===== config.mk =====
export PLATFORM = asap7
export DESIGN_NAME = id_ex_stage
export DESIGN_NICKNAME = d
export VERILOG_FILES = /design/src/rtl/core_pkg.sv /design/src/rtl/operand_sel.sv /design/src/rtl/id_ex_stage.sv
export SDC_FILE = /design/constraint.sdc
export NUM_CORES = 1
export LEC_CHECK = 0
export BUFFER_PORTS_ARGS = -buffer_cell BUFx3_ASAP7_75t_R
export CAP_MARGIN = 25
export CORE_UTILIZATION = 47
export CORNER = WC
export CTS_CLUSTER_DIAMETER = 30
export DETAILED_ROUTE_END_ITERATION = 16
export HOLD_SLACK_MARGIN = 3.0
export PLACE_DENSITY = 0.78
export SYNTH_ARGS = -nofsm -noshare
export SYNTH_HDL_FRONTEND = slang
export SYNTH_HIERARCHICAL = 1
export SYNTH_MINIMUM_KEEP_SIZE = 0
export SYNTH_SLANG_ARGS = --single-unit

===== constraint.sdc =====
# times in ps, capacitances in fF
create_clock -name clk_i -period 940 [get_ports clk_i]
set_input_delay 47 -clock clk_i [delete_from_list [all_inputs] [get_ports clk_i]]
set_output_delay 47 -clock clk_i [all_outputs]
set_load 2 [all_outputs]

===== src/rtl/core_pkg.sv =====
// Shared core definitions: datapath widths, result-class encodings used by the
// ID/EX register and the forwarding unit, and the EX slot state type.
package core_pkg;

    localparam int XLEN  = 32;
    localparam int REG_W = 5;

    localparam logic [1:0] INST_WB  = 2'b00;
    localparam logic [1:0] INST_EX  = 2'b01;
    localparam logic [1:0] INST_MEM = 2'b10;

    typedef enum logic {
        SLOT_EMPTY = 1'b0,
        SLOT_FULL  = 1'b1
    } slot_t;

endpackage


===== src/rtl/operand_sel.sv =====
// Per-operand source mux: x0 reads as zero, otherwise forwarded data wins over
// the register-file read port.
module operand_sel
    import core_pkg::*;
(
    input  logic [REG_W-1:0] rs,
    input  logic             is_fwd,
    input  logic [XLEN-1:0]  fwd_dat,
    input  logic [XLEN-1:0]  rf_dat,
    output logic [XLEN-1:0]  dat
);

    always_comb begin
        if (rs == '0) begin
            dat = '0;
        end else if (is_fwd) begin
            dat = fwd_dat;
        end else begin
            dat = rf_dat;
        end
    end

endmodule


===== src/rtl/id_ex_stage.sv =====
// ID->EX pipeline register: operand selection, bubble insertion on hazard
// stall, hold on EX backpressure, flush, and a saturating stall counter.
module id_ex_stage
    import core_pkg::*;
#(
    parameter int CTRL_W = 16,
    parameter int CNT_W  = 16
) (
    input  logic              clk_i,
    input  logic              rst_i,
    input  logic              id_valid_i,
    output logic              id_ready_o,
    input  logic [XLEN-1:0]   id_pc_i,
    input  logic [REG_W-1:0]  id_rs1_i,
    input  logic [REG_W-1:0]  id_rs2_i,
    input  logic [REG_W-1:0]  id_rd_i,
    input  logic [XLEN-1:0]   id_imm_i,
    input  logic [CTRL_W-1:0] id_ctrl_i,
    input  logic [1:0]        id_inst_i,
    input  logic [XLEN-1:0]   rf_rs1_dat_i,
    input  logic [XLEN-1:0]   rf_rs2_dat_i,
    input  logic              is_fwd_a_i,
    input  logic              is_fwd_b_i,
    input  logic [XLEN-1:0]   dat_fwd_a_i,
    input  logic [XLEN-1:0]   dat_fwd_b_i,
    input  logic              fwd_stall_i,
    input  logic              flush_i,
    input  logic              ex_ready_i,
    output logic              ex_valid_o,
    output logic [XLEN-1:0]   ex_pc_o,
    output logic [XLEN-1:0]   ex_rs1_dat_o,
    output logic [XLEN-1:0]   ex_rs2_dat_o,
    output logic [XLEN-1:0]   ex_imm_o,
    output logic [REG_W-1:0]  ex_rd_o,
    output logic [CTRL_W-1:0] ex_ctrl_o,
    output logic [1:0]        ex_inst_o,
    output logic [CNT_W-1:0]  stall_cnt_o
);

    slot_t            state;
    logic             adv;
    logic             take;
    logic [XLEN-1:0]  op_a;
    logic [XLEN-1:0]  op_b;

    assign ex_valid_o = (state == SLOT_FULL);
    assign adv        = !ex_valid_o || ex_ready_i;
    assign id_ready_o = adv && !fwd_stall_i && !flush_i;
    assign take       = id_valid_i && id_ready_o;

    operand_sel u_sel_a (
        .rs      (id_rs1_i),
        .is_fwd  (is_fwd_a_i),
        .fwd_dat (dat_fwd_a_i),
        .rf_dat  (rf_rs1_dat_i),
        .dat     (op_a)
    );

    operand_sel u_sel_b (
        .rs      (id_rs2_i),
        .is_fwd  (is_fwd_b_i),
        .fwd_dat (dat_fwd_b_i),
        .rf_dat  (rf_rs2_dat_i),
        .dat     (op_b)
    );

    always_ff @(posedge clk_i) begin
        if (rst_i) begin
            state        <= SLOT_EMPTY;
            ex_pc_o      <= '0;
            ex_rs1_dat_o <= '0;
            ex_rs2_dat_o <= '0;
            ex_imm_o     <= '0;
            ex_rd_o      <= '0;
            ex_ctrl_o    <= '0;
            ex_inst_o    <= INST_WB;
            stall_cnt_o  <= '0;
        end else begin
            if (id_valid_i && fwd_stall_i && !flush_i && (stall_cnt_o != '1)) begin
                stall_cnt_o <= stall_cnt_o + 1'b1;
            end

            // An empty slot always carries rd=0 / class WB so the forwarding
            // unit never matches or stalls against a bubble.
            if (flush_i) begin
                state     <= SLOT_EMPTY;
                ex_rd_o   <= '0;
                ex_inst_o <= INST_WB;
            end else if (take) begin
                state        <= SLOT_FULL;
                ex_pc_o      <= id_pc_i;
                ex_rs1_dat_o <= op_a;
                ex_rs2_dat_o <= op_b;
                ex_imm_o     <= id_imm_i;
                ex_rd_o      <= id_rd_i;
                ex_ctrl_o    <= id_ctrl_i;
                ex_inst_o    <= id_inst_i;
            end else if (adv) begin
                state     <= SLOT_EMPTY;
                ex_rd_o   <= '0;
                ex_inst_o <= INST_WB;
            end
        end
    end

endmodule


==> qor.yml, run 1 <==
detailed_routing:
  drt-pass1-iter-count: 4
  m4_length_um: 453
  via_per_inst: 6.35
  postRouteAntennaNets: 0
  wl_per_cell_um: 1.98
  wl_m2_mm: 1.13
  drt_iter0_drc: 205
  vias: 9963
  drc: 0
  dr_wl_m3_mm: 1.32
  wl_mm: 3.10
critical_path:
  cpMaxStageDelayCell: "BUFx2"
  crit_path_start_kind: "flip-flop"
  cp.arrival_ps: 667
  cp_max_fo: 40
  path_buf_inv: 1
  crit_path_end_kind: "flip-flop"
  crit_chain: "OA211x2 > NAND2x2 > BUFx2 > OR2x2 > OA211x2"
  cpPeakStageDelay_ps: 141
  cpLargestDelayFamily: "simple AND/OR/NAND/NOR gates"
  cp.required_ps: 1040
  cp_common_cell: "OA211x2"
  critPathKind: "reg2reg"
cts:
  clockRootBuffer: "BUFx4"
  cts.htree.levels: 4
  hold_buffers: 108
  numCtsBuffers: 17
  tritoncts: "built"
  cts.clk_slew.worst_paths_ps: 27
  clock_latency_ps: 125
  cts_sinks: 168
  cts_resized: 0
  cts_setup_buffers: 0
  cts_buffer_depth: 2
timing:
  finalHoldWorstSlack_ps: 16.0
  relSlewSlack: 0.306
  hold_viol_final: 0
  setup_tns_ps: 0
  finalCritPeriodShare: 0.603
  fin_crit_ps: 567
  rsz0062_at_grt: "false"
  tightest_slew_ps: 222
  setup_viol: 0
  clock.fmax_mhz: 1760
  slew_violations: 0
  fin_worst_skew_ps: 10.1
finish:
  fin_nets: 1668
  diodes: 0
  fin_area_um2: 165
  fill_cells: 1307
  syn_to_final_growth_pct: 29.6
  layout_common_cells: "BUFx3 (402), INVx1 (174), DFFHQNx1 (168)"
  final_cells: 1568
  mostFrequentLayoutCell: "BUFx3"
  drive_gt1_frac: 0.684
flow_run:
  cap_violations: 0
placement:
  placed_cell_area_um2: 150
  portBuffers: 401
  gp_congestion: 0.576
  dp_cells: 1428
  place_hpwl_mm: 2.22
pwr:
  cellPowerDensity_mw_per_mm2: 2550
  finalPower_w: 0.000420
  irDropWorstVdd_mv: 1.87
  p_leak_nw: 2470
global_routing:
  use_m3: 0.194
  grt-ovfl-total: 0
  grt_pass1_vias: 9701
  m4_usage: 0.0643
  grt_pass1_wl_mm: 4.84
  top_usage_layer: "M2"
  grt_max_degree: 91
  grt_util_all_layers: 0.108
  grt_util_m2: 0.236
synthesis:
  ys.flop_type: "DFFHQNx1"
  postSynthAreaPerCell_um2: 0.114
  synth.distinct_cells: 29
  synth_area_um2: 127
  synth_warnings: 34
  syn-num-nets: 1348
  async_reset_ff_frac: 0
  synth_cells: 1115
  synth_seq_cells: 168
  seq_area_frac_synth: 0.385
floorplan:
  dieArea_um2: 341
  die_y_um: 18.5
  ios: 402
  fp-row-count: 60
  start_util: 0.479
  fp.dieW_um: 18.5
  fp.coreArea_um2: 266
run_status:
  outcome: "finished, final reports clean"
hold_path:
  hp-class: "in2reg"
## tightest hold or removal path, cell delays in order
cell,delay [ps]
BUFx3,36
AND4x1,32
OA211x2,46
## power by group
group	internal, W	switching [W]	total [W]
sequential	0.000177	0.00000212	0.000179
combinational	0.0000500	0.0000304	0.0000824
clock	0.0000860	0.0000726	0.000159
total	0.000313	0.000105	0.000420
## synth_stat cells, types with 2 or more instances
| cell type | count | area (µm²) |
|---|---|---|
| OA211x2 | 147 | 17.1 |
| OR5x2 | 3 | 0.394 |
| AOI21x1 | 2 | 0.233 |
| OR4x1 | 7 | 0.714 |
| BUFx2 | 197 | 14.4 |
| INVx1 | 175 | 7.65 |
| XNOR2x2 | 3 | 0.481 |
| AO32x1 | 7 | 0.816 |
| OAI21x1 | 3 | 0.350 |
| AND5x1 | 3 | 0.350 |
| BUFx6f | 9 | 1.31 |
| OR2x2 | 146 | 12.8 |
| AND2x2 | 138 | 12.1 |
| AND3x1 | 7 | 0.612 |
| OR3x1 | 6 | 0.525 |
| AO21x1 | 67 | 5.86 |
| NAND2x1 | 5 | 0.437 |
| DFFHQNx1 | 168 | 49.0 |
| NOR2x1 | 5 | 0.437 |
| BUFx3 | 8 | 0.700 |
## path summary, 6_finish.rpt
path | start | endpoint | slack, ps | depth (start not counted)
worst min register to register | stall_cnt_o[10]$_SDFFE_PP0P_ | stall_cnt_o[10]$_SDFFE_PP0P_ | 109 | 2
worst max-delay path | ex_valid_o$_SDFFE_PP0P_ | ex_imm_o[20]$_SDFFE_PP0P_ | 373 | 5
worst max register to register | ex_valid_o$_SDFFE_PP0P_ | ex_imm_o[20]$_SDFFE_PP0P_ | 373 | 5
worst min-delay path | id_valid_i | stall_cnt_o[2]$_SDFFE_PP0P_ | 16 | 3
## layout make-up
class	count	area, µm²	area share
well taps	120	3.50	0.0212
clock buffers	21	4.48	0.0271
repair buffers	515	43.5	0.263
flip-flops and latches	168	49.0	0.297
clock inverters	11	2.54	0.0154
multi-input cells	558	54.4	0.329
inverters	175	7.70	0.0466
## per-stage QoR
stage	util	setup WS [ps]
after global routing	0.621	347
after CTS	0.621	379
after detailed placement	0.565	365
after floorplan	-	507
after global placement	0.565	374
final	0.621	373
## cell families after synthesis
kind of cell | after synthesis | share of synthesized area
buf+inv | 389 | 0.189
simple gates | 327 | 0.229
compound gates | 228 | 0.194
flops | 168 | 0.385
xor+xnor | 3 | 0.00378
## metal layers
metal,share of wire,vias up
M2,0.37,4994
M7,0,-
M3,0.42,713
M4,0.15,204
M6,0,0
M1,-,4050
M5,0.064,2
## registers in the layout, indices dropped and copies added (netlist names)
| name | flops |
|---|---|
| ex_ctrl_o | 16 |
| ex_pc_o | 32 |
| ex_imm_o | 32 |
| ex_inst_o | 2 |
| ex_rs1_dat_o | 32 |
| stall_cnt_o | 16 |
| ex_rs2_dat_o | 32 |
| ex_rd_o | 5 |
| ex_valid_o | 1 |
No activity file was read; power rests on OpenSTA's default activity.
==> run 2, diff against run 1 <==
- CORE_UTILIZATION: 47 -> 46
- PLACE_DENSITY: 0.78 -> 0.79
- clock period: 940 -> 470 ps (I/O delays scaled with it)
==> qor.yml, run 2 (synthesis gave the netlist of run 1 again) <==
placement:
  place_hpwl_mm: 2.27
  placed_cell_area_um2: 152
  portBuffers: 401
  gp_congestion: 0.583
timing:
  slew_violations: 0
  relSlewSlack: 0.500
  setup_tns_ps: 0
  fin_crit_ps: 456
  rsz0062_at_grt: "false"
  fin_worst_skew_ps: 9.56
  finalCritPeriodShare: 0.970
  hold_viol_final: 0
  tightest_slew_ps: 160
  clock.fmax_mhz: 2190
  setup_viol: 0
critical_path:
  critPathKind: "reg2reg"
  crit_chain: "OR4x1 > OR5x2 > OR4x1 > OR2x2 > AOI21x1 > BUFx2"
  cpPeakStageDelay_ps: 104
  crit_path_start_kind: "flip-flop"
  cpLargestDelayFamily: "simple AND/OR/NAND/NOR gates"
  cp.required_ps: 580
  cpMaxStageDelayCell: "OR5x2"
  cp_common_cell: "OR4x1"
  cp.arrival_ps: 566
  crit_path_end_kind: "flip-flop"
  cp_max_fo: 6
  path_buf_inv: 1
floorplan:
  start_util: 0.467
  fp-row-count: 61
  ios: 402
  die_y_um: 18.6
  fp.dieW_um: 18.6
  dieArea_um2: 347
  fp.coreArea_um2: 273
cts:
  clockRootBuffer: "BUFx4"
  clock_latency_ps: 125
  cts_resized: 0
  cts.clk_slew.worst_paths_ps: 28
  cts.htree.levels: 4
  hold_buffers: 201
  cts_setup_buffers: 0
  numCtsBuffers: 17
  tritoncts: "built"
  cts_buffer_depth: 2
  cts_sinks: 168
finish:
  fin_nets: 1776
  fin_area_um2: 173
  postLayoutCoreUtil: 0.635
  register_area_um2: 49.0
  layout_common_cells: "BUFx3 (404), BUFx2 (211), INVx1 (174)"
  mostFrequentLayoutCell: "BUFx3"
  diodes: 0
  multi_input_area_um2: 54.4
  drive_gt1_frac: 0.706
  fill_cells: 1277
  syn_to_final_growth_pct: 36.0
hold_path:
  hp-class: "in2reg"
global_routing:
  grt-ovfl-total: 0
  grt_util_m2: 0.233
  grt_pass1_wl_mm: 5.06
  use_m3: 0.219
  m4_usage: 0.0637
  grt_pass1_vias: 10265
  top_usage_layer: "M2"
  grt_max_degree: 60
  grt_util_all_layers: 0.112
run_status:
  outcome: "finished, final reports clean"
pwr:
  power_frac_clock: 0.383
  irDropWorstVdd_mv: 4.60
  p_sw_w: 0.000208
  finalPower_w: 0.000864
  power_frac_comb: 0.203
  p_int_w: 0.000653
  seqPwrFrac: 0.415
  switching_share: 0.241
  cellPowerDensity_mw_per_mm2: 4980
  p_leak_nw: 2610
detailed_routing:
  vias: 10570
  drt-pass1-iter-count: 4
  postRouteAntennaNets: 0
  wl_mm: 3.27
  drt_iter0_drc: 154
  drc: 0
  wl_per_cell_um: 1.95
  via_per_inst: 6.30
flow_run:
  cap_violations: 0
-- run 2: cell types whose count changed in the layout (fill, tap and decap cells not counted), sizes merged --
cell     change
BUF        +110
CKINVDC      -3
INV          +1
-- run 2: worst reg2reg max path, stage by stage, from the launching register on --
cell	delay, ps
DFFHQNx1	94
OR4x1	73
OR5x2	104
OR4x1	76
OR2x2	46
AOI21x1	19
BUFx2	30
-- run 2: final cells by class --
| type | count | share of cell area |
|---|---|---|
| multi-input combinational | 558 | 0.314 |
| timing repair buffer | 623 | 0.300 |
| sequential | 168 | 0.283 |
| inverter | 175 | 0.0444 |
| clock buffer | 23 | 0.0293 |
| tap | 122 | 0.0205 |
| clock inverter | 9 | 0.00959 |
-- run 2: path summary, 6_finish.rpt --
path / startpoint / to / slack, ps / depth (start not counted)
worst max-delay path: stall_cnt_o[6]$_SDFFE_PP0P_ / stall_cnt_o[15]$_SDFFE_PP0P_ / 14 / 6
worst min-delay path: id_valid_i / stall_cnt_o[0]$_SDFFE_PP0P_ / 16 / 4
worst max register to register: stall_cnt_o[6]$_SDFFE_PP0P_ / stall_cnt_o[15]$_SDFFE_PP0P_ / 14 / 6
worst min register to register: stall_cnt_o[10]$_SDFFE_PP0P_ / stall_cnt_o[10]$_SDFFE_PP0P_ / 109 / 2
-- run 2: power by group through the flow --
stage,combinational [W],clock [W],sequential [W]
global route,0.000183,0.000344,0.000358
CTS,0.000175,0.000333,0.000358
global placement,0.000152,0,0.000369
finish,0.000175,0.000330,0.000358
floorplan,0.000103,0,0.000369
detailed placement,0.000153,0,0.000370
-- run 2: routing by layer --
| metal | vias up | wire length (µm) | share of wire |
|---|---|---|---|
| M4 | 201 | 482 | 0.15 |
| M3 | 824 | 1490 | 0.46 |
| M5 | 0 | 187 | 0.057 |
| M7 | - | 0 | 0 |
| M2 | 5279 | 1110 | 0.34 |
| M6 | 0 | 0 | 0 |
| M1 | 4266 | - | - |
-- run 2: per-stage QoR --
step / cells / setup WS [ps] / hold slack, ps
finish: 1678 / 14.3 / 16.5
global route: 1678 / 6.85 / 12.5
CTS: 1678 / 21.0 / 11.7
detailed placement: 1445 / 39.4 / 50.5
global placement: 1445 / 46.2 / 51.1
floorplan: 1115 / 37.2 / 14.8
==> run 3, diff against run 2 <==
- CORE_UTILIZATION: 46 -> 47
- PLACE_DENSITY: 0.79 -> 0.78
- clock period: 470 -> 460 ps (I/O delays scaled with it)
==> qor.yml, run 3 (synthesis gave the netlist of run 1 again) <==
run_status:
  outcome: "finished, final reports clean"
timing:
  setup_viol: 0
  finalCritPeriodShare: 0.965
  fin_ws_ps: 16.1
  setup_tns_ps: 0
  rsz0062_at_grt: "false"
  relSlewSlack: 0.458
  fin_worst_skew_ps: 9.23
  tightest_slew_ps: 174
  fin_crit_ps: 444
  clock.fmax_mhz: 2250
  hold_viol_final: 0
  slew_violations: 0
cts:
  tritoncts: "built"
  cts.htree.levels: 4
  numCtsBuffers: 17
  clockRootBuffer: "BUFx4"
  cts_sinks: 168
  clock_latency_ps: 124
  cts_buffer_depth: 2
  cts.clk_slew.worst_paths_ps: 28
  cts_resized: 0
pwr:
  irDropWorstVdd_mv: 3.47
  cellPowerDensity_mw_per_mm2: 5060
  p_leak_nw: 2610
placement:
  place_hpwl_mm: 2.29
  placed_cell_area_um2: 152
  place_ws_ps: 29.7
  gp_congestion: 0.577
  portBuffers: 401
  dp_cells: 1445
detailed_routing:
  vias: 10752
  postRouteAntennaNets: 0
  drt_iter0_drc: 218
  drt-pass1-iter-count: 2
  via_per_inst: 6.40
  wl_mm: 3.29
  wl_per_cell_um: 1.96
  drc: 0
floorplan:
  fp.coreArea_um2: 266
  dieArea_um2: 341
  fp.dieW_um: 18.5
  fp-row-count: 60
  die_y_um: 18.5
  ios: 402
  start_util: 0.479
finish:
  multi_input_area_um2: 54.4
  mostFrequentLayoutCell: "BUFx3"
  final_cells: 1679
  diodes: 0
  layout_common_cells: "BUFx3 (404), BUFx2 (218), INVx1 (174)"
  syn_to_final_growth_pct: 36.4
  fin_area_um2: 174
  drive_gt1_frac: 0.707
  register_area_um2: 49.0
  fin_nets: 1779
  fill_cells: 1253
global_routing:
  grt_pass1_vias: 10343
  grt_max_degree: 61
  grt_util_all_layers: 0.115
  grt_pass1_wl_mm: 5.13
  grt-ovfl-total: 0
critical_path:
  crit_path_end_kind: "flip-flop"
  cp_max_fo: 6
  cp.arrival_ps: 553
  cp.required_ps: 569
  crit_path_start_kind: "flip-flop"
  critPathKind: "reg2reg"
hold_path:
  hp-class: "in2reg"
flow_run:
  cap_violations: 0
## run 3: cell count changes in the layout (fill, tap and decap cells not counted), sizes merged
cell	before	now
CKINVDC	3	6
BUF	646	649
INV	181	178
## run 3: stage by stage
step,utilization,power (W),hold WS [ps]
global placement,0.571,0.000533,50.6
global route,0.653,0.000901,13.4
detailed placement,0.571,0.000533,49.9
floorplan,-,0.000482,14.3
CTS,0.653,0.000881,14.9
finish,0.653,0.000880,20.6
## run 3: path summary, 6_finish.rpt
| check | to | from | slack (ps) | depth (start not counted) |
|---|---|---|---|---|
| worst max-delay path | stall_cnt_o[15]$_SDFFE_PP0P_ | stall_cnt_o[2]$_SDFFE_PP0P_ | 16 | 6 |
| worst min-delay path | ex_imm_o[29]$_SDFFE_PP0P_ | id_imm_i[29] | 21 | 5 |
| worst max register to register | stall_cnt_o[15]$_SDFFE_PP0P_ | stall_cnt_o[2]$_SDFFE_PP0P_ | 16 | 6 |
| worst min register to register | stall_cnt_o[13]$_SDFFE_PP0P_ | stall_cnt_o[13]$_SDFFE_PP0P_ | 109 | 2 |
## run 3: repair_timing
item / in CTS / in global routing
hold buffers: 201 / 0
setup buffers: 0 / 1
endpoints found under the hold margin: 100 / 0
endpoints found under the setup margin: 0 / 1
## run 3: per-layer routing
layer | wire, µm | global-route usage
M2 | 1110 | 0.235
M6 | 0 | 0
M4 | 492 | 0.0672
M5 | 181 | 0.0385
M7 | 0 | 0
M3 | 1510 | 0.224
## run 3: final cells by class
| type | count | share of cell area |
|---|---|---|
| Timing Repair Buffer | 626 | 0.299 |
| Multi-Input combinational cell | 558 | 0.313 |
| Inverter | 175 | 0.0443 |
| Sequential cell | 168 | 0.282 |
| Tap cell | 120 | 0.0201 |
| Clock inverter | 9 | 0.0128 |
| Clock buffer | 23 | 0.0289 |
## run 3: power breakdown
part / switching, W / internal, W
registers: 0.00000426 / 0.000361
logic: 0.0000661 / 0.000111
clock network: 0.000142 / 0.000192
total: 0.000213 / 0.000664
## run 3: worst max-delay path, stage by stage (launching register included)
cell	delay [ps]
DFFHQNx1	85
OR4x1	73
OR5x2	104
OR4x1	75
OR2x2	45
AOI21x1	17
BUFx2	29
